This design was run with a modified .lib file in place of the original IHP SG13G2 PDK's. Gate delays, capacitances and power were changed (see the excerpt below), so these are not the results of the original IHP SG13G2. The PDK's .lef, .gds and wire RC files are unchanged.

**config.mk**
```make
export PLATFORM = ihp-sg13g2
export DESIGN_NAME = piso_shift_transmitter
export DESIGN_NICKNAME = d
export VERILOG_FILES = /design/src/rtl/piso_pkg.sv /design/src/rtl/piso_shift_transmitter_bit_tick_gen.sv /design/src/rtl/piso_shift_transmitter.sv
export SDC_FILE = /design/constraint.sdc
export NUM_CORES = 1
export LEC_CHECK = 0
export ABC_AREA = 1
export BUFFER_PORTS_ARGS = -buffer_cell sg13g2_buf_2
export CAP_MARGIN = 15
export CORE_AREA = 18 18 81 84
export CTS_CLUSTER_SIZE = 8
export DETAILED_ROUTE_END_ITERATION = 16
export DIE_AREA = 0 0 99 102
export LIB_FILES = /design/modified/sg13g2_stdcell_typ_1p20V_25C.lib
export SYNTH_ARGS = -nofsm -noshare
export SYNTH_HDL_FRONTEND = slang
export SYNTH_SLANG_ARGS = --single-unit
```
**constraint.sdc**
```tcl
create_clock -name clk -period 0.8 [get_ports clk]
set_clock_uncertainty 0.15 [all_clocks]
set_input_delay 0.12 -clock clk [delete_from_list [all_inputs] [get_ports clk]]
set_output_delay 0.12 -clock clk [all_outputs]
set_load 0.02 [all_outputs]
```
**src/rtl/piso_pkg.sv**
```systemverilog
// Shared definitions for the PISO shift transmitter.
// Contents:
//   piso_state_e : transmitter state (IDLE = no frame, SHIFT = frame in progress)
//   cnt_width()  : counter width helper, max(1, $clog2(n)), usable in localparams
package piso_pkg;

  typedef enum logic [0:0] {
    IDLE  = 1'b0,
    SHIFT = 1'b1
  } piso_state_e;

  // A counter for a range of 1 still needs one bit, so clamp $clog2 at 1.
  function automatic int cnt_width(input int n);
    int w;
    w = $clog2(n);
    if (w < 1) begin
      w = 1;
    end else begin
      w = w;
    end
    return w;
  endfunction

endpackage

```
**src/rtl/piso_shift_transmitter_bit_tick_gen.sv**
```systemverilog
// Bit-period divider for the PISO shift transmitter.
// Counts clk cycles within one bit period and flags the last one.
// Ports:
//   clk   in  : clock, rising edge
//   reset in  : asynchronous, active-high
//   clear in  : restart the period at count 0 (word accepted)
//   run   in  : count while a frame is in progress
//   tick  out : high on the last cycle of each bit period while running
module bit_tick_gen
  import piso_pkg::*;
#(
  parameter int DIV = 1
) (
  input  logic clk,
  input  logic reset,
  input  logic clear,
  input  logic run,
  output logic tick
);

  localparam int DW = cnt_width(DIV);
  localparam logic [DW-1:0] DIV_LAST = DW'(DIV - 1);
  localparam logic [DW-1:0] CNT_ONE  = DW'(1);
  localparam logic [DW-1:0] CNT_ZERO = DW'(0);

  logic [DW-1:0] r_div_cnt;

  // Cycle-within-bit counter; clear wins so a new word always starts a fresh period.
  always_ff @(posedge clk or posedge reset) begin
    if (reset) begin
      r_div_cnt <= CNT_ZERO;
    end else if (clear) begin
      r_div_cnt <= CNT_ZERO;
    end else if (run) begin
      if (r_div_cnt == DIV_LAST) begin
        r_div_cnt <= CNT_ZERO;
      end else begin
        r_div_cnt <= r_div_cnt + CNT_ONE;
      end
    end else begin
      r_div_cnt <= r_div_cnt;
    end
  end

  // Registered-only path: run comes from the state register upstream.
  assign tick = run && (r_div_cnt == DIV_LAST);

endmodule

```
**src/rtl/piso_shift_transmitter.sv**
```systemverilog
// Parallel-in, serial-out shift transmitter.
// Takes a WIDTH-bit word on a valid/ready handshake and shifts it out one
// bit per DIV clk cycles, MSB first when MSB_FIRST=1, LSB first otherwise.
// Ports:
//   clk          in  : clock, rising edge
//   reset        in  : asynchronous, active-high
//   load_valid   in  : load_data valid this cycle
//   load_ready   out : word can be accepted this cycle (registers only)
//   load_data    in  : word to send, sampled on accept
//   serial_out   out : current serial bit (0 when idle)
//   serial_valid out : a frame bit is on serial_out
//   bit_strobe   out : last cycle of each bit period (receiver sample enable)
//   last_bit     out : whole period of the final bit of the frame
module piso_shift_transmitter
  import piso_pkg::*;
#(
  parameter int WIDTH     = 4,
  parameter int DIV       = 1,
  parameter bit MSB_FIRST = 1'b1
) (
  input  logic             clk,
  input  logic             reset,
  input  logic             load_valid,
  output logic             load_ready,
  input  logic [WIDTH-1:0] load_data,
  output logic             serial_out,
  output logic             serial_valid,
  output logic             bit_strobe,
  output logic             last_bit
);

  localparam int BW = cnt_width(WIDTH);
  localparam logic [BW-1:0] BIT_LAST = BW'(WIDTH - 1);
  localparam logic [BW-1:0] BIT_ONE  = BW'(1);
  localparam logic [BW-1:0] BIT_ZERO = BW'(0);

  piso_state_e      r_state;
  piso_state_e      w_state_nxt;
  logic [WIDTH-1:0] r_shift;
  logic [BW-1:0]    r_bit_cnt;

  logic w_run;
  logic w_tick;
  logic w_last;
  logic w_accept;

  assign w_run  = (r_state == SHIFT);
  assign w_last = w_run && (r_bit_cnt == BIT_LAST);

  // Ready in IDLE, or on the very last cycle of a frame so the next word
  // follows with no gap. Never looks at load_valid.
  assign load_ready = (r_state == IDLE) || (w_last && w_tick);
  assign w_accept   = load_valid && load_ready;

  bit_tick_gen #(
    .DIV (DIV)
  ) u_tick (
    .clk   (clk),
    .reset (reset),
    .clear (w_accept),
    .run   (w_run),
    .tick  (w_tick)
  );

  // Serial outputs are decoded from registers only.
  assign serial_out   = w_run && (MSB_FIRST ? r_shift[WIDTH-1] : r_shift[0]);
  assign serial_valid = w_run;
  assign bit_strobe   = w_tick;
  assign last_bit     = w_last;

  // State register.
  always_ff @(posedge clk or posedge reset) begin
    if (reset) begin
      r_state <= IDLE;
    end else begin
      r_state <= w_state_nxt;
    end
  end

  // Next-state logic; an accept at end of frame keeps SHIFT (back-to-back).
  always_comb begin
    w_state_nxt = r_state;
    case (r_state)
      IDLE: begin
        if (w_accept) begin
          w_state_nxt = SHIFT;
        end else begin
          w_state_nxt = IDLE;
        end
      end
      SHIFT: begin
        if (w_last && w_tick) begin
          w_state_nxt = w_accept ? SHIFT : IDLE;
        end else begin
          w_state_nxt = SHIFT;
        end
      end
      default: begin
        w_state_nxt = IDLE;
      end
    endcase
  end

  // Shift register and bit counter; shift toward the output end, zero fill.
  always_ff @(posedge clk or posedge reset) begin
    if (reset) begin
      r_shift   <= {WIDTH{1'b0}};
      r_bit_cnt <= BIT_ZERO;
    end else if (w_accept) begin
      r_shift   <= load_data;
      r_bit_cnt <= BIT_ZERO;
    end else if (w_tick) begin
      if (MSB_FIRST) begin
        r_shift <= {r_shift[WIDTH-2:0], 1'b0};
      end else begin
        r_shift <= {1'b0, r_shift[WIDTH-1:1]};
      end
      // Park the counter at zero after the final bit so idle state is clean.
      r_bit_cnt <= w_last ? BIT_ZERO : (r_bit_cnt + BIT_ONE);
    end else begin
      r_shift   <= r_shift;
      r_bit_cnt <= r_bit_cnt;
    end
  end

endmodule
```
**ihp-sg13g2_excerpts/config.mk**
```make
# Excerpt of ihp-sg13g2/config.mk
# The design's config.mk overrides what is set with ?=.
export DONT_USE_CELLS += \
sg13g2_lgcp_1 \
sg13g2_sighold \
sg13g2_slgcp_1 \
sg13g2_dfrbp_2
export IO_PLACER_V ?= Metal2
export IO_PLACER_H ?= Metal3
export MIN_ROUTING_LAYER    ?= Metal2
export MAX_ROUTING_LAYER    ?= Metal5
```
**ihp-sg13g2_excerpts/tech.lef**
```lef
# Excerpt of ihp-sg13g2/lef/sg13g2_tech.lef
LAYER Metal1
  TYPE ROUTING ;
  DIRECTION HORIZONTAL ;
  PITCH 0.42 ;
  WIDTH 0.16 ;
END Metal1
LAYER Metal2
  TYPE ROUTING ;
  DIRECTION VERTICAL ;
  PITCH 0.48 ;
  WIDTH 0.20 ;
END Metal2
LAYER Metal3
  TYPE ROUTING ;
  DIRECTION HORIZONTAL ;
  PITCH 0.42 ;
  WIDTH 0.20 ;
END Metal3
LAYER Metal4
  TYPE ROUTING ;
  DIRECTION VERTICAL ;
  PITCH 0.48 ;
  WIDTH 0.20 ;
END Metal4
LAYER Metal5
  TYPE ROUTING ;
  DIRECTION HORIZONTAL ;
  PITCH 0.42 ;
  WIDTH 0.20 ;
END Metal5
# Excerpt of ihp-sg13g2/lef/sg13g2_stdcell.lef
SITE CoreSite
  CLASS CORE ;
  SIZE 0.48 BY 3.78 ;
END CoreSite
```
**ihp-sg13g2_excerpts/setRC.tcl**
```tcl
# Excerpt of ihp-sg13g2/setRC.tcl
# kohm/um and pF/um, for estimates until the routed wires are extracted.
set_layer_rc -layer Metal2 -resistance 2.53519E-03 -capacitance 1.69121E-04
set_layer_rc -layer Metal3 -resistance 1.54329E-03 -capacitance 1.82832E-04
set_layer_rc -layer Metal4 -resistance 6.31424E-04 -capacitance 1.66454E-04
set_layer_rc -layer Metal5 -resistance 6.84051E-04 -capacitance 8.57431E-05
set_wire_rc -signal -resistance 2.07259E-03 -capacitance 1.73072E-04
set_wire_rc -clock -resistance 2.48603E-03 -capacitance 1.44812E-04
```
**ihp-sg13g2_excerpts/modified/cells.lib**
```liberty
/* modified .lib: these are not the original PDK's values */
/* Excerpt of the modified library that the flow read. It holds, for a selection of cell families,
   the type with the most instances after synthesis of run 1. It also covers part of the worst setup
   path after layout of run 1. Some of that path's arcs have their delay table, with only the index
   points near the path's slews and loads. Further tables are examples, with their first few index
   points only. Other cells, attributes and tables are omitted. */
/* /design/modified/sg13g2_stdcell_typ_1p20V_25C.lib (modified) */
library (sg13g2_stdcell_typ_1p20V_25C) {
  delay_model : table_lookup;
  capacitive_load_unit (1,pf);
  leakage_power_unit : "1pW";
  time_unit : "1ns";
  voltage_unit : "1V";
  input_threshold_pct_fall : 50;
  input_threshold_pct_rise : 50;
  nom_voltage : 1.2;
  output_threshold_pct_fall : 50;
  output_threshold_pct_rise : 50;
  slew_lower_threshold_pct_fall : 20;
  slew_lower_threshold_pct_rise : 20;
  slew_upper_threshold_pct_fall : 80;
  slew_upper_threshold_pct_rise : 80;
  power_lut_template (POWER_7x7ds1) {
    variable_1 : input_transition_time;
    variable_2 : total_output_net_capacitance;
  }
  lu_table_template (TIMING_DELAY_7x7ds1) {
    variable_1 : input_net_transition;
    variable_2 : total_output_net_capacitance;
  }
  power_lut_template (passive_POWER_7x1ds1) {
    variable_1 : input_transition_time;
  }
  cell (sg13g2_a21oi_1) {
    area : 9.072;
    cell_leakage_power : 78.9891;
    pin (Y) {
      direction : "output";
      function : "!((A1*A2)+B1)";
      timing () {
        related_pin : "A1";
        timing_sense : negative_unate;
        timing_type : combinational;
        cell_rise (TIMING_DELAY_7x7ds1) {
          index_1 ("0.0186, 0.0966");
          index_2 ("0.001, 0.0234");
          values ( \
            "0.064267, 0.244823", \
            "0.0995275, 0.289292" \
          );
        }
      }
    }
    pin (A1) {
      direction : "input";
      capacitance : 0.00346601;
      rise_capacitance : 0.00343381;
      fall_capacitance : 0.00349821;
    }
    pin (A2) {
      direction : "input";
      capacitance : 0.00350691;
      rise_capacitance : 0.00356019;
      fall_capacitance : 0.00345363;
    }
    pin (B1) {
      direction : "input";
      capacitance : 0.00331003;
      rise_capacitance : 0.00339112;
      fall_capacitance : 0.00322896;
    }
  }
  cell (sg13g2_buf_1) {
    area : 7.2576;
    cell_leakage_power : 43.0236;
    pin (X) {
      direction : "output";
      function : "A";
    }
    pin (A) {
      direction : "input";
      capacitance : 0.00289714;
      rise_capacitance : 0.00293469;
      fall_capacitance : 0.00285958;
    }
  }
  cell (sg13g2_buf_2) {
    area : 9.072;
    pin (X) {
      direction : "output";
      function : "A";
      timing () {
        related_pin : "A";
        timing_sense : positive_unate;
        timing_type : combinational;
        cell_fall (TIMING_DELAY_7x7ds1) {
          index_1 ("0.0186, 0.0966");
          index_2 ("0.001, 0.0468, 0.078");
          values ( \
            "0.0543325, 0.109086, 0.140358", \
            "0.0866225, 0.142533, 0.173881" \
          );
        }
      }
    }
    pin (A) {
      direction : "input";
      capacitance : 0.00335265;
      rise_capacitance : 0.00340864;
      fall_capacitance : 0.00329667;
    }
  }
  cell (sg13g2_dfrbpq_1) {
    area : 48.9888;
    cell_leakage_power : 290.994;
    pin (Q) {
      direction : "output";
      function : "IQ";
    }
    pin (CLK) {
      direction : "input";
      capacitance : 0.00326822;
      rise_capacitance : 0.00350383;
      fall_capacitance : 0.00299334;
      internal_power () {
        rise_power (passive_POWER_7x1ds1) {
          index_1 ("0.0186, 0.0966");
          values ( \
            "0.0156865, 0.0151379" \
          );
        }
      }
    }
    pin (D) {
      direction : "input";
      capacitance : 0.00167515;
      rise_capacitance : 0.00166325;
      fall_capacitance : 0.00168707;
    }
    pin (RESET_B) {
      direction : "input";
      capacitance : 0.00600226;
      rise_capacitance : 0.00601398;
      fall_capacitance : 0.00599249;
    }
    ff (IQ,IQN) {
      clear : "RESET_B'";
      clocked_on : "CLK";
      next_state : "D";
    }
  }
  cell (sg13g2_dfrbpq_2) {
    area : 50.8032;
    pin (Q) {
      direction : "output";
      function : "IQ";
      timing () {
        related_pin : "CLK";
        timing_sense : non_unate;
        timing_type : rising_edge;
        cell_rise (TIMING_DELAY_7x7ds1) {
          index_1 ("0.0186, 0.0966");
          index_2 ("0.001, 0.0468, 0.078");
          values ( \
            "0.154081, 0.220105, 0.26018", \
            "0.188626, 0.254642, 0.294686" \
          );
        }
      }
    }
    pin (CLK) {
      direction : "input";
      capacitance : 0.00327929;
      rise_capacitance : 0.0035153;
      fall_capacitance : 0.00300394;
    }
    pin (D) {
      direction : "input";
      capacitance : 0.00167947;
      rise_capacitance : 0.00166773;
      fall_capacitance : 0.00169122;
    }
    pin (RESET_B) {
      direction : "input";
      capacitance : 0.00605425;
      rise_capacitance : 0.00606647;
      fall_capacitance : 0.00604407;
    }
    ff (IQ,IQN) {
      clear : "RESET_B'";
      clocked_on : "CLK";
      next_state : "D";
    }
  }
  cell (sg13g2_inv_1) {
    area : 5.4432;
    cell_leakage_power : 42.8422;
    pin (Y) {
      direction : "output";
      function : "!(A)";
      internal_power () {
        related_pin : "A";
        rise_power (POWER_7x7ds1) {
          index_1 ("0.0186, 0.0966, 0.174");
          index_2 ("0.001, 0.0234");
          values ( \
            "0.00209535, 0.00269449", \
            "0.00209473, 0.00236097", \
            "0.00234793, 0.00228411" \
          );
        }
      }
    }
    pin (A) {
      direction : "input";
      capacitance : 0.00298215;
      rise_capacitance : 0.00303597;
      fall_capacitance : 0.00292834;
    }
  }
  cell (sg13g2_inv_2) {
    area : 7.2576;
    pin (Y) {
      direction : "output";
      function : "!(A)";
      timing () {
        related_pin : "A";
        timing_sense : negative_unate;
        timing_type : combinational;
        cell_fall (TIMING_DELAY_7x7ds1) {
          index_1 ("0.0186, 0.0966");
          index_2 ("0.001, 0.0468");
          values ( \
            "0.0218015, 0.0903003", \
            "0.0431148, 0.147734" \
          );
        }
      }
    }
    pin (A) {
      direction : "input";
      capacitance : 0.00590188;
      rise_capacitance : 0.00600746;
      fall_capacitance : 0.00579628;
    }
  }
  cell (sg13g2_nand2_1) {
    area : 7.2576;
    cell_leakage_power : 64.9965;
    pin (Y) {
      direction : "output";
      function : "!(A*B)";
      timing () {
        related_pin : "A";
        timing_sense : negative_unate;
        timing_type : combinational;
        cell_rise (TIMING_DELAY_7x7ds1) {
          index_1 ("0.0186, 0.0966");
          index_2 ("0.001, 0.0234, 0.039");
          values ( \
            "0.0240811, 0.0920719, 0.137902", \
            "0.0463279, 0.137284, 0.184748" \
          );
        }
      }
    }
    pin (A) {
      direction : "input";
      capacitance : 0.00392486;
      rise_capacitance : 0.00398159;
      fall_capacitance : 0.00386814;
    }
    pin (B) {
      direction : "input";
      capacitance : 0.00405024;
      rise_capacitance : 0.0042106;
      fall_capacitance : 0.00388987;
    }
  }
  cell (sg13g2_nor2b_1) {
    area : 9.072;
    cell_leakage_power : 71.6419;
    pin (Y) {
      direction : "output";
      function : "!(A+!B_N)";
      internal_power () {
        related_pin : "B_N";
        rise_power (POWER_7x7ds1) {
          index_1 ("0.0186, 0.0966");
          index_2 ("0.001, 0.0234");
          values ( \
            "0.00794583, 0.00825042", \
            "0.00776439, 0.00815427" \
          );
        }
      }
    }
    pin (A) {
      direction : "input";
      capacitance : 0.00301118;
      rise_capacitance : 0.0030873;
      fall_capacitance : 0.00293507;
    }
    pin (B_N) {
      direction : "input";
      capacitance : 0.00233391;
      rise_capacitance : 0.00236501;
      fall_capacitance : 0.00230281;
    }
  }
  cell (sg13g2_nor2b_2) {
    area : 12.7008;
    pin (Y) {
      direction : "output";
      function : "!(A+!B_N)";
      timing () {
        related_pin : "B_N";
        timing_sense : positive_unate;
        timing_type : combinational;
        cell_rise (TIMING_DELAY_7x7ds1) {
          index_1 ("0.0186, 0.0966");
          index_2 ("0.001, 0.0468");
          values ( \
            "0.058918, 0.160487", \
            "0.087438, 0.189095" \
          );
        }
      }
    }
    pin (A) {
      direction : "input";
      capacitance : 0.0058418;
      rise_capacitance : 0.00600282;
      fall_capacitance : 0.00568079;
    }
    pin (B_N) {
      direction : "input";
      capacitance : 0.00276088;
      rise_capacitance : 0.00280677;
      fall_capacitance : 0.002715;
    }
  }
}
```
(results with the modified .lib)
# Cells and area after synthesis of run 1, for the excerpt's cell types
# cell count area_um2
set synth_cell_usage {}
lappend synth_cell_usage {inv_1 13 70.8}
lappend synth_cell_usage {nor2b_1 11 99.8}
lappend synth_cell_usage {dfrbpq_1 7 342.9}
lappend synth_cell_usage {nand2_1 7 50.8}
lappend synth_cell_usage {nor2b_2 2 25.4}
lappend synth_cell_usage {a21oi_1 2 18.1}
lappend synth_cell_usage {buf_1 1 7.3}
lappend synth_cell_usage {inv_2 1 7.3}
lappend synth_cell_usage {{other types (4)} 12 107.0}
lappend synth_cell_usage {total 56 729.4}

# Worst setup path after layout of run 1, arc by arc
# Loads are pin plus wire capacitance. Wire resistance can move a delay away from a plain table lookup.
dict set report layout_launch {
  path_type {register -> output}
  launch_clock_arrival_ns 0.1415
}
# cell arc edge_in_out input_wire_delay_ns in_slew_ns fanout load_cap_pF cell_delay_ns out_arrival_ns
set layout_path_arcs {}
lappend layout_path_arcs {dfrbpq_2 CLK->Q rise->rise 0.0000 0.0446 4 0.0261 0.2016 0.3431}
lappend layout_path_arcs {nor2b_2 B_N->Y rise->rise 0.0003 0.0593 2 0.0137 0.1018 0.4453}
lappend layout_path_arcs {inv_2 A->Y rise->fall 0.0001 0.0542 1 0.0041 0.0373 0.4827}
lappend layout_path_arcs {buf_2 A->X fall->fall 0.0000 0.0234 1 0.0219 0.0812 0.5639}
dict set report layout_capture {
  arrival_ns 0.5642
  required_ns 0.5300
  slack_ns -0.0342
}

(results with the modified .lib)
==> results of run 1 <==
## metal layers
layer / track usage / share of wire
Metal5: 0 / 0
Metal4: 0 / 0
Metal3: 0.0383 / 0.42
Metal2: 0.0527 / 0.58
## synthesized netlist by cell type
cell type / number
sg13g2_a21oi_1: 2
sg13g2_buf_1: 1
sg13g2_dfrbpq_1: 7
sg13g2_inv_1: 13
sg13g2_inv_2: 1
sg13g2_inv_4: 1
sg13g2_nand2_1: 7
sg13g2_nor2_1: 4
sg13g2_nor2_2: 2
sg13g2_nor2b_1: 11
sg13g2_nor2b_2: 2
sg13g2_nor3_1: 5
## stage by stage
| stage | std cells | area, µm² |
|---|---|---|
| global placement | 68 | 860 |
| detailed placement | 68 | 860 |
| floorplan | 56 | 737 |
| global route | 79 | 1060 |
| CTS | 78 | 965 |
| finish | 79 | 1060 |
## where the power goes
group / internal [mW] / total (mW) / switching, mW
combinational: 0.557 / 0.936 / 0.380
sequential: 0.961 / 1.03 / 0.0661
clock: 0.106 / 0.203 / 0.0967
## kinds of logic (layout without fill, tap and decap cells)
group | Yosys count | in the layout | share of synthesized area
AO/OA/AOI/OAI | 2 | 2 | 0.0249
buffers and inverters | 16 | 39 | 0.132
flip-flops | 7 | 7 | 0.470
AND/OR/NAND/NOR | 31 | 31 | 0.373
## final cells by class
class	instances	area [µm²]
Inverter	15	99.8
Sequential cell	7	348
Clock buffer	4	36.3
Timing Repair Buffer	20	259
Fill cell	292	2950
Multi-Input combinational cell	33	314
## what timing repair did
item                                    in CTS  in global routing
gates resized for setup                      7                 11
hold endpoints to repair                     1                  0
setup buffers                                5                  1
hold buffers                                 1                  0
pin swaps                                    1                  3
endpoints found under the setup margin       6                 12
## final timing paths
check / cells past startpoint / startpoint / end / slack (ns)
max: 3 / serial_valid / load_ready / -0.03
min: 5 / load_data[0] / r_shift[0] / 0.04
max reg2reg: 5 / serial_valid / r_shift[1] / -0.02
min reg2reg: 2 / r_bit_cnt[0] / r_bit_cnt[1] / 0.13
max in group asynchronous: 3 / reset / r_shift[2] / 0.36
min in group asynchronous: 3 / reset / r_shift[3] / 0.12
## critical path: stages (launching register included)
cell and delay (ns):
sg13g2_dfrbpq_2 0.20, sg13g2_nor2b_2 0.10, sg13g2_inv_2 0.04, sg13g2_buf_2 0.08
## state kept, by name, summed over array words and instances, names as in the netlist
signal,cells
r_bit_cnt,2
r_shift,4
serial_valid,1
==> parameters.txt, run 1 <==
Parameter                              Value

Synth
  Post-synth cell types ... 12
  Top cells by area in the synthesized netlist ... sg13g2_dfrbpq_1 47%, sg13g2_nor2b_1 14%, sg13g2_inv_1 9.7%, sg13g2_nand2_1 7.0%, sg13g2_nor3_1 6.2%
  Total nets after synthesis ... 63
  Top-area cell type share of the netlist area ... 0.470
  Flip-flop and latch count after synthesis ... 7
  Cell type with the largest total area after synthesis ... sg13g2_dfrbpq_1
  Sequential element share of the synthesized area ... 0.470
  Number of warnings issued by yosys ... 1
  Gate count of the mapped netlist ... 56
  Post-synthesis area per instance ... 13.0 µm²
  Post-synthesis cell area ... 729 µm²

Critical path
  Required time of the critical path ... 0.53 ns
  Data arrival time at the worst-slack endpoint ... 0.56 ns
  Critical Path Start Type ... flop
  Kind of end point of the critical path ... primary output
  Type of the worst setup path ... flop to primary output
  CP Max Fanout ... 4

Clock tree
  Clock-pin slew on the worst setup and hold paths ... 0.04 ns
  Clk buf depth ... 2
  CTS tree ... built
  CTS Sinks ... 7
  CTS buffer count ... 3
  Clk root buf ... sg13g2_buf_2
  Clock latency at the later pin of the worst-skew pair ... 0.14 ns
  Count of H-tree levels built during CTS ... 1

Floorplanning
  Area of the placeable core ... 4010 µm²
  Boundary pin count ... 12
  Chip Height ... 102 µm
  Die span in x ... 99 µm
  Initial Util ... 0.182
  Std cell rows ... 17
  Count of inserted tapcells ... 0
  Die Outline Area ... 10,100 µm²

STA
  Actual slew at the worst max-slew pin ... 0.132 ns
  Setup repair after global routing missed its margin ... true
  Highest achievable clock rate ... 1200 MHz
  Ratio of final minimum period to clock period ... 1.04
  Final sum of negative setup slack ... -0.173 ns
  Pins over their fanout limit ... 0
  Count of final max-slew check failures ... 0
  Final setup viols ... 9
  Worst Setup Slack, final ... -0.0342 ns
  Worst Hold Margin ... 0.0425 ns
  Final count of hold timing violations ... 0
  Worst rel slew slack ... 0.947
  Post-layout min period ... 0.834 ns

Power
  Post-layout power ... 2.17 mW
  Total power per unit cell area ... 2050 nW/µm²
  VDD IR max ... 5380 µV
  Static leakage ... 96.4 nW

Outcome
  Violations in the final reports ... negative setup slack
  Outcome ... finished, violations left

Drt
  Remaining antenna violation count after routing ... 0
  Count of TritonRoute iterations in the first routing pass ... 4
  Wirelength, routed ... 1420 µm
  Routed wl Metal3 ... 590 µm
  Drc violations ... 0
  First-iteration detailed-routing DRC count ... 22
  Vias after detailed routing ... 369
  Wire length the detailed router placed on Metal2 ... 824 µm
  Post-detailed-route via-to-cell ratio ... 4.67
  DR WL/cell ... 17.9 µm
  Metal4 WL post-DR ... 0 µm

GRT
  Largest net degree at the start of global routing ... 9
  Remaining global-route overflow ... 0
  Vias in the first global route ... 404
  Initial antenna violation count ... 0
  Combined global-route utilization of all metal layers ... 0.0224
  Wire length of the first global-routing pass ... 2330 µm

Placement
  Detailed placer's ending HPWL ... 982 µm
  IO Port Bufs ... 11
  RePlAce Congestion ... 0.456
  Worst slack, placed ... -0.00601 ns

Finish
  Most common cell after layout, fill and taps aside ... sg13g2_buf_2
  Leading cell types in the layout, fill and taps excluded ... 13 x sg13g2_buf_2, 9 x sg13g2_inv_1, 9 x sg13g2_nor2b_1
  Core utilization of the finished layout ... 0.264
  Layout overhead on the synthesized area ... 45.0%
  Share of cells above drive strength 1 ... 0.468
  Final nets ... 87
  Inserted Diodes ... 0

Hold path
  Worst min-delay path class ... primary input to flop

Job
  Number of maximum-capacitance violations ... 0
No activity file was read; power rests on OpenSTA's default activity.
==> inputs of run 2 (changes only) <==
==> constraint.sdc (replaced) <==
create_clock -name clk -period 0.8 [get_ports clk]
set_clock_uncertainty 0.15 [all_clocks]
set_input_delay 0.16 -clock clk [delete_from_list [all_inputs] [get_ports clk]]
set_output_delay 0.16 -clock clk [all_outputs]
set_load 0.02 [all_outputs]
(results with the modified .lib)
==> run 2 against run 1 <==
  * The flow still finishes with violations (negative setup slack)
  * Global-route usage increased by 0.052 points
  * Worst setup slack worse by 0.041 ns
  * First-iteration DRC count rose by 18%
  * Sequential power about the same
  * Die area stayed put
  * Clock-buffer cell count unchanged
  * Largest cell class unchanged
  * Final area fell by 5.0%
  * Cell count grew 1.3%
==> parameters.txt, run 2 (synthesis gave the netlist of run 1 again) <==
Parameter                              Value

Drt
  Wire length the detailed router placed on Metal2 ... 804 µm (-2.4%)
  Count of TritonRoute iterations in the first routing pass ... 3 (-1)
  First-iteration detailed-routing DRC count ... 26 (+18%)
  Drc violations ... 0 (unchanged)
  DR WL/cell ... 18.7 µm (+4.5%)
  Post-detailed-route via-to-cell ratio ... 4.66 (-0.18%)
  Metal4 WL post-DR ... 11 µm (+11 µm)
  Remaining antenna violation count after routing ... 0 (unchanged)
  Vias after detailed routing ... 373 (+1.1%)
  Routed wl Metal3 ... 682 µm (+16%)
  Wirelength, routed ... 1500 µm (+5.9%)

Finish
  Core utilization of the finished layout ... 0.251 (-0.0131)
  Inserted Diodes ... 0 (unchanged)
  Final nets ... 88 (+1.1%)
  Register bank with the most flops ... r_shift
  Final non-filler cell total ... 80 (+1.3%)
  Leading cell types in the layout, fill and taps excluded ... 17 x sg13g2_buf_2, 11 x sg13g2_nor2b_1, 9 x sg13g2_inv_1
  Filler cells ... 299 (+2.4%)
  Most common cell after layout, fill and taps aside ... sg13g2_buf_2
  Max FFs per register ... 4 (unchanged)
  Share of cells above drive strength 1 ... 0.463 (-0.00585)
  Post-route cell area ... 1010 µm² (-5.0%)
  Layout overhead on the synthesized area ... 37.8%

Job
  Number of maximum-capacitance violations ... 0 (unchanged)

Floorplanning
  Initial Util ... 0.182 (unchanged)
  Boundary pin count ... 12 (unchanged)
  Count of inserted tapcells ... 0 (unchanged)
  Chip Height ... 102 µm (unchanged)
  Die span in x ... 99 µm (unchanged)
  Area of the placeable core ... 4010 µm² (unchanged)
  Std cell rows ... 17 (unchanged)
  Die Outline Area ... 10,100 µm² (unchanged)

GRT
  Combined global-route utilization of all metal layers ... 0.0229 (+0.000521)
  Initial antenna violation count ... 0 (unchanged)
  Wire length of the first global-routing pass ... 2460 µm (+5.6%)
  Largest net degree at the start of global routing ... 9 (unchanged)
  Vias in the first global route ... 439 (+8.7%)
  Remaining global-route overflow ... 0 (unchanged)

Critical path
  Data arrival time at the worst-slack endpoint ... 0.57 ns (about the same)
  Highest cell delay on the worst timing path ... 0.20 ns (about the same)
  Reg-to-reg endpoint ... r_shift[3]
  Critical path, cell by cell ... nor2b_2, inv_2, buf_2
  Total buffers and inverters traversed by the critical path ... 2 (unchanged)
  Cell class contributing the biggest share of worst-path delay ... flip-flops
  Kind of end point of the critical path ... primary output
  Worst reg-to-reg path cell count ... 7 (+2)
  CP Max Fanout ... 4 (unchanged)
  Master of the slowest instance on the critical path ... sg13g2_dfrbpq_2
  Critical Path Start Type ... flop
  FF-to-FF setup slack ... -0.05 ns (-0.03 ns)
  Reg-to-reg critical path startpoint ... r_bit_cnt[0]
  Required time of the critical path ... 0.49 ns (-0.04 ns)
  Type of the worst setup path ... flop to primary output

Power
  Static leakage ... 97.2 nW (+0.77%)
  Clock power share ... 0.098 (+0.004)
  Design internal power ... 1.56 mW (-3.6%)
  VDD IR max ... 3850 µV (-28%)
  Post-layout power ... 2.10 mW (-2.9%)
  Combinational group share of total power ... 0.414 (-0.018)
  Net Sw Power ... 0.539 mW (-0.71%)
  Sequential power share ... 0.488 (+0.014)
  Switching fraction of total power ... 0.256 (+0.00561)
  Total power per unit cell area ... 2090 nW/µm² (+2.2%)

Clock tree
  CTS Sinks ... 7 (unchanged)
  CTS buffer count ... 3 (unchanged)
  Clk root buf ... sg13g2_buf_2
  Clock-pin slew on the worst setup and hold paths ... 0.05 ns (about the same)
  Count of H-tree levels built during CTS ... 1 (unchanged)
  Clk buf depth ... 2 (unchanged)
  Hold Buf Count CTS ... 0 (-1)
  Clock latency at the later pin of the worst-skew pair ... 0.14 ns (about the same)
  CTS tree ... built

Outcome
  Violations in the final reports ... negative setup slack
  Outcome ... finished, violations left

STA
  Count of final max-slew check failures ... 0 (unchanged)
  Setup repair after global routing missed its margin ... true
  Final setup viols ... 10 (+1)
  Ratio of final minimum period to clock period ... 1.09 (+0.0511)
  Final sum of negative setup slack ... -0.464 ns (-0.291 ns)
  Post-layout min period ... 0.875 ns (+0.0409 ns)
  Actual slew at the worst max-slew pin ... 0.140 ns (+0.00761 ns)
  Pins over their fanout limit ... 0 (unchanged)
  Worst Setup Slack, final ... -0.0751 ns (-0.0409 ns)
  Highest achievable clock rate ... 1140 MHz (-4.7%)
  Worst rel slew slack ... 0.944 (-0.00304)
  Final count of hold timing violations ... 0 (unchanged)

Placement
  IO Port Bufs ... 11 (unchanged)
  Area after DPL ... 867 µm² (+0.84%)
  RePlAce Congestion ... 0.455 (about the same)
  Detailed placer's ending HPWL ... 1080 µm (+9.8%)
  Cell Count Post-Placement ... 70 (+2.9%)

Hold path
  Beginning of the worst hold path ... load_valid
  Hold-critical path endpoint ... serial_valid
  Worst min-delay path class ... primary input to flop
  Instance count along the most critical hold path ... 3 (-2)
-- run 2: through the flow --
stage                     hold slack (ns)  worst slack, ns
after floorplan                     0.104         -0.00313
after global placement              0.122         0.000473
after detailed placement            0.134          -0.0127
after CTS                          0.0397          -0.0787
after global routing               0.0411           -0.118
final                              0.0435          -0.0751
-- run 2: area by class of cell --
cell class / instances / area (µm²) / share of cell area
Sequential cell: 7 / 348 / 0.347
Multi-Input combinational cell: 33 / 321 / 0.319
Timing Repair Buffer: 21 / 200 / 0.199
Inverter: 15 / 99.8 / 0.0993
Clock buffer: 4 / 36.3 / 0.0361
-- run 2: worst max-delay path by stage --
| stage | start | endpoint | cells past startpoint |
|---|---|---|---|
| final | serial_valid | load_ready | 3 |
| after global routing | serial_valid | load_ready | 3 |
| after CTS | serial_valid | load_ready | 3 |
| after detailed placement | serial_valid | load_ready | 3 |
| after global placement | load_valid | r_shift[1] | 6 |
| after floorplan | serial_valid | r_shift[3] | 5 |
-- run 2: power by group through the flow --
| stage | combinational [mW] | clock (mW) | sequential (mW) |
|---|---|---|---|
| detailed placement | 0.679 | 0 | 1.01 |
| floorplan | 0.488 | 0 | 1.01 |
| CTS | 0.768 | 0.209 | 1.03 |
| global placement | 0.671 | 0 | 1.01 |
| finish | 0.871 | 0.206 | 1.03 |
| global route | 0.957 | 0.236 | 1.03 |
-- run 2: worst register-to-register path, stage by stage (launching register included) --
cell,delay (ns)
sg13g2_dfrbpq_2,0.19
sg13g2_nor2b_2,0.08
sg13g2_nor2b_2,0.03
sg13g2_buf_2,0.08
sg13g2_buf_8,0.07
sg13g2_nor3_1,0.07
sg13g2_nor2b_1,0.04
sg13g2_nand2_1,0.03
-- run 2: per-layer routing --
layer / share of wire / vias up / global-route usage
Metal5: 0 / - / 0
Metal4: 0.0073 / 0 / 0
Metal3: 0.46 / 4 / 0.0420
Metal2: 0.54 / 156 / 0.0503
Metal1: - / 213 / -
-- run 2: repair_timing --
action	4_1_cts	5_1_grt
setup endpoints to repair	8	12
setup buffers	6	0
gates resized for setup	6	8
==> inputs of run 3 (changes only) <==
Settings changed: ABC_AREA 1 to unset.
(results with the modified .lib)
==> run 3 against run 2 <==
  * The run still ends with negative setup slack unresolved
  * Sequential power about the same
  * Global-route usage decreased by 0.052 points
  * Clock-buffer cell count unchanged
  * Critical endpoint is now last_bit
  * Non-clock buffer count increased by 6
  * Largest power group unchanged
  * Worst setup slack got worse by 0.097 ns
  * Wire length decreased by 6.3%
==> parameters.txt, run 3 <==
Parameter                              Value

Finish
  Final non-filler cell total ... 69 (-14%)
  Share of cells above drive strength 1 ... 0.406 (-0.0567)
  Layout overhead on the synthesized area ... 40.7%
  Area of combinational cells with multiple inputs ... 254 µm² (-21%)
  Inserted Diodes ... 0 (unchanged)
  Leading cell types in the layout, fill and taps excluded ... 18 x sg13g2_buf_2, 11 x sg13g2_buf_1, 8 x sg13g2_inv_1
  Core utilization of the finished layout ... 0.236 (-0.0145)
  Register bank with the most flops ... r_shift
  Final nets ... 77 (-13%)
  Sequential cell area ... 348 µm² (unchanged)
  Most common cell after layout, fill and taps aside ... sg13g2_buf_2
  Max FFs per register ... 4 (unchanged)
  Filler cells ... 299 (unchanged)
  Post-route cell area ... 947 µm² (-5.8%)

Critical path
  Highest cell delay on the worst timing path ... 0.19 ns (about the same)
  Critical Path Start Type ... flop
  Type of the worst setup path ... flop to primary output
  Required time of the critical path ... 0.49 ns (about the same)
  CP Max Fanout ... 3 (-1)
  Critical path, cell by cell ... buf_2, and3_1, buf_2
  Worst path most repeated cell ... sg13g2_buf_2
  Data arrival time at the worst-slack endpoint ... 0.66 ns (+0.09 ns)
  Kind of end point of the critical path ... primary output
  Total buffers and inverters traversed by the critical path ... 2 (unchanged)
  Cell class contributing the biggest share of worst-path delay ... flip-flops
  Master of the slowest instance on the critical path ... sg13g2_dfrbpq_2

Power
  VDD IR max ... 9560 µV (+150%)
  Post-layout power ... 2.06 mW (-2.0%)
  Static leakage ... 98.7 nW (+1.6%)
  Total power per unit cell area ... 2180 nW/µm² (+4.0%)

Synth
  Total nets after synthesis ... 47 (-25%)
  Top cells by area in the synthesized netlist ... sg13g2_dfrbpq_1 51%, sg13g2_inv_1 7.3%, sg13g2_a221oi_1 6.5%, sg13g2_and2_1 5.4%, sg13g2_mux2_1 5.4%
  Post-synth cell types ... 19 (+7)
  Most common library cells after synthesis ... 9 x sg13g2_inv_1, 7 x sg13g2_dfrbpq_1, 4 x sg13g2_and2_1
  Top-area cell type share of the netlist area ... 0.509 (+0.0393)
  Post-synthesis cell area ... 673 µm² (-7.7%)
  Number of warnings issued by yosys ... 1 (unchanged)
  Flip-flop and latch count after synthesis ... 7 (unchanged)
  Sequential element share of the synthesized area ... 0.509 (+0.0393)
  Most numerous cell in the Yosys netlist ... sg13g2_inv_1
  Post-synthesis area per instance ... 16.8 µm² (+29%)
  Cell type with the largest total area after synthesis ... sg13g2_dfrbpq_1
  Gate count of the mapped netlist ... 40 (-29%)
  Flip-flop cell with the highest count after synthesis ... sg13g2_dfrbpq_1

STA
  Final sum of negative setup slack ... -1.19 ns (-0.725 ns)
  Pins over their fanout limit ... 0 (unchanged)
  Final setup viols ... 10 (unchanged)
  Post-layout min period ... 0.973 ns (+0.0974 ns)
  Actual slew at the worst max-slew pin ... 0.171 ns (+0.0315 ns)
  Worst rel slew slack ... 0.932 (-0.0126)
  Worst Setup Slack, final ... -0.173 ns (-0.0974 ns)
  Highest achievable clock rate ... 1030 MHz (-10%)
  Final count of hold timing violations ... 0 (unchanged)
  Setup repair after global routing missed its margin ... true
  Ratio of final minimum period to clock period ... 1.22 (+0.122)
  Count of final max-slew check failures ... 0 (unchanged)

Floorplanning
  Boundary pin count ... 12 (unchanged)
  Area of the placeable core ... 4010 µm² (unchanged)
  Initial Util ... 0.168 (-0.0140)
  Die Outline Area ... 10,100 µm² (unchanged)
  Die span in x ... 99 µm (unchanged)
  Count of inserted tapcells ... 0 (unchanged)
  Std cell rows ... 17 (unchanged)
  Chip Height ... 102 µm (unchanged)

Outcome
  Violations in the final reports ... negative setup slack
  Outcome ... finished, violations left

Placement
  RePlAce Congestion ... 0.471 (+3.3%)
  IO Port Bufs ... 11 (unchanged)
  Cell Count Post-Placement ... 60 (-14%)
  Area after DPL ... 844 µm² (-2.7%)
  Detailed placer's ending HPWL ... 1090 µm (+0.71%)

Drt
  Count of TritonRoute iterations in the first routing pass ... 3 (unchanged)
  Wirelength, routed ... 1400 µm (-6.3%)
  DR WL/cell ... 20.3 µm (+8.7%)
  Vias after detailed routing ... 356 (-4.6%)
  First-iteration detailed-routing DRC count ... 27 (+3.8%)
  Post-detailed-route via-to-cell ratio ... 5.16 (+11%)
  Drc violations ... 0 (unchanged)
  Remaining antenna violation count after routing ... 0 (unchanged)

Clock tree
  CTS tree ... built
  Clk buf depth ... 2 (unchanged)
  Clk root buf ... sg13g2_buf_2
  CTS buffer count ... 3 (unchanged)
  Count of H-tree levels built during CTS ... 1 (unchanged)
  Clock latency at the later pin of the worst-skew pair ... 0.14 ns (about the same)
  Clock-pin slew on the worst setup and hold paths ... 0.04 ns (about the same)
  CTS Sinks ... 7 (unchanged)

GRT
  Initial antenna violation count ... 0 (unchanged)
  Metal2 Resource Use GR ... 0.0597 (+0.00940)
  Fraction of Metal4 tracks used by global routing ... 0 (unchanged)
  Most utilized layer in the global route result ... Metal2
  Remaining global-route overflow ... 0 (unchanged)
  Combined global-route utilization of all metal layers ... 0.0224 (-0.000521)
  Wire length of the first global-routing pass ... 2380 µm (-2.9%)
  Vias in the first global route ... 371 (-15%)
  Largest net degree at the start of global routing ... 9 (unchanged)
  Metal3 track demand over resource in global routing ... 0.0327 (-0.00929)

Hold path
  Worst min-delay path class ... primary input to flop

Job
  Number of maximum-capacitance violations ... 0 (unchanged)
==> run 3: final cells by class <==
cell class              count  share of cell area
inverters                   9              0.0575
clock buffers               4              0.0383
repair buffers             27               0.268
flip-flops and latches      7               0.368
multi-input cells          22               0.268
==> run 3: path summary, 6_finish.rpt <==
check | from | end | slack (ns) | depth (start not counted)
setup reg to reg | r_bit_cnt[1] | r_shift[2] | -0.16 | 5
min in group asynchronous | reset | r_shift[0] | 0.17 | 3
max in group asynchronous | reset | r_shift[2] | 0.31 | 3
hold reg to reg | r_shift[0] | r_shift[1] | 0.19 | 2
hold / removal | load_data[2] | r_shift[2] | 0.09 | 3
setup / recovery | r_bit_cnt[0] | last_bit | -0.17 | 3
==> run 3: power breakdown <==
part | switching, mW | internal [mW]
Clock | 0.0905 | 0.106
Combinational | 0.345 | 0.458
Sequential | 0.0800 | 0.983
==> run 3: stage by stage <==
stage / hold slack [ns] / setup slack (ns)
final: 0.0850 / -0.173
after global routing: 0.0840 / -0.230
after CTS: 0.0779 / -0.187
after detailed placement: 0.176 / -0.158
after global placement: 0.168 / -0.106
after floorplan: 0.127 / -0.0474
==> run 3: logic make-up after synthesis <==
kind of cell,Yosys count,share of synthesized area
AND/OR/NAND/NOR,12,0.162
buffers and inverters,11,0.119
AO/OA/AOI/OAI,7,0.135
flip-flops,7,0.509
multiplexers,2,0.0539
XOR/XNOR,1,0.0216
==> run 3: per-layer routing <==
| layer | up-vias | wire length (µm) |
|---|---|---|
| Metal5 | - | 0 |
| Metal4 | 0 | 19 |
| Metal2 | 158 | 793 |
| Metal1 | 194 | - |
| Metal3 | 4 | 591 |
==> run 3: repair_timing <==
item,4_1_cts,5_1_grt
pin swaps,8,8
endpoints found under the setup margin,11,12
endpoints found under the hold margin,0,0
setup buffers,4,2
resized for setup,5,4
hold buffers,0,0
==> run 3: worst register-to-register path, stage by stage, from the launching register on <==
cell             delay [ns]
sg13g2_dfrbpq_2        0.18
sg13g2_nand2_2         0.04
sg13g2_buf_2           0.07
sg13g2_a21oi_2         0.09
sg13g2_buf_1           0.08
sg13g2_a221oi_1        0.19
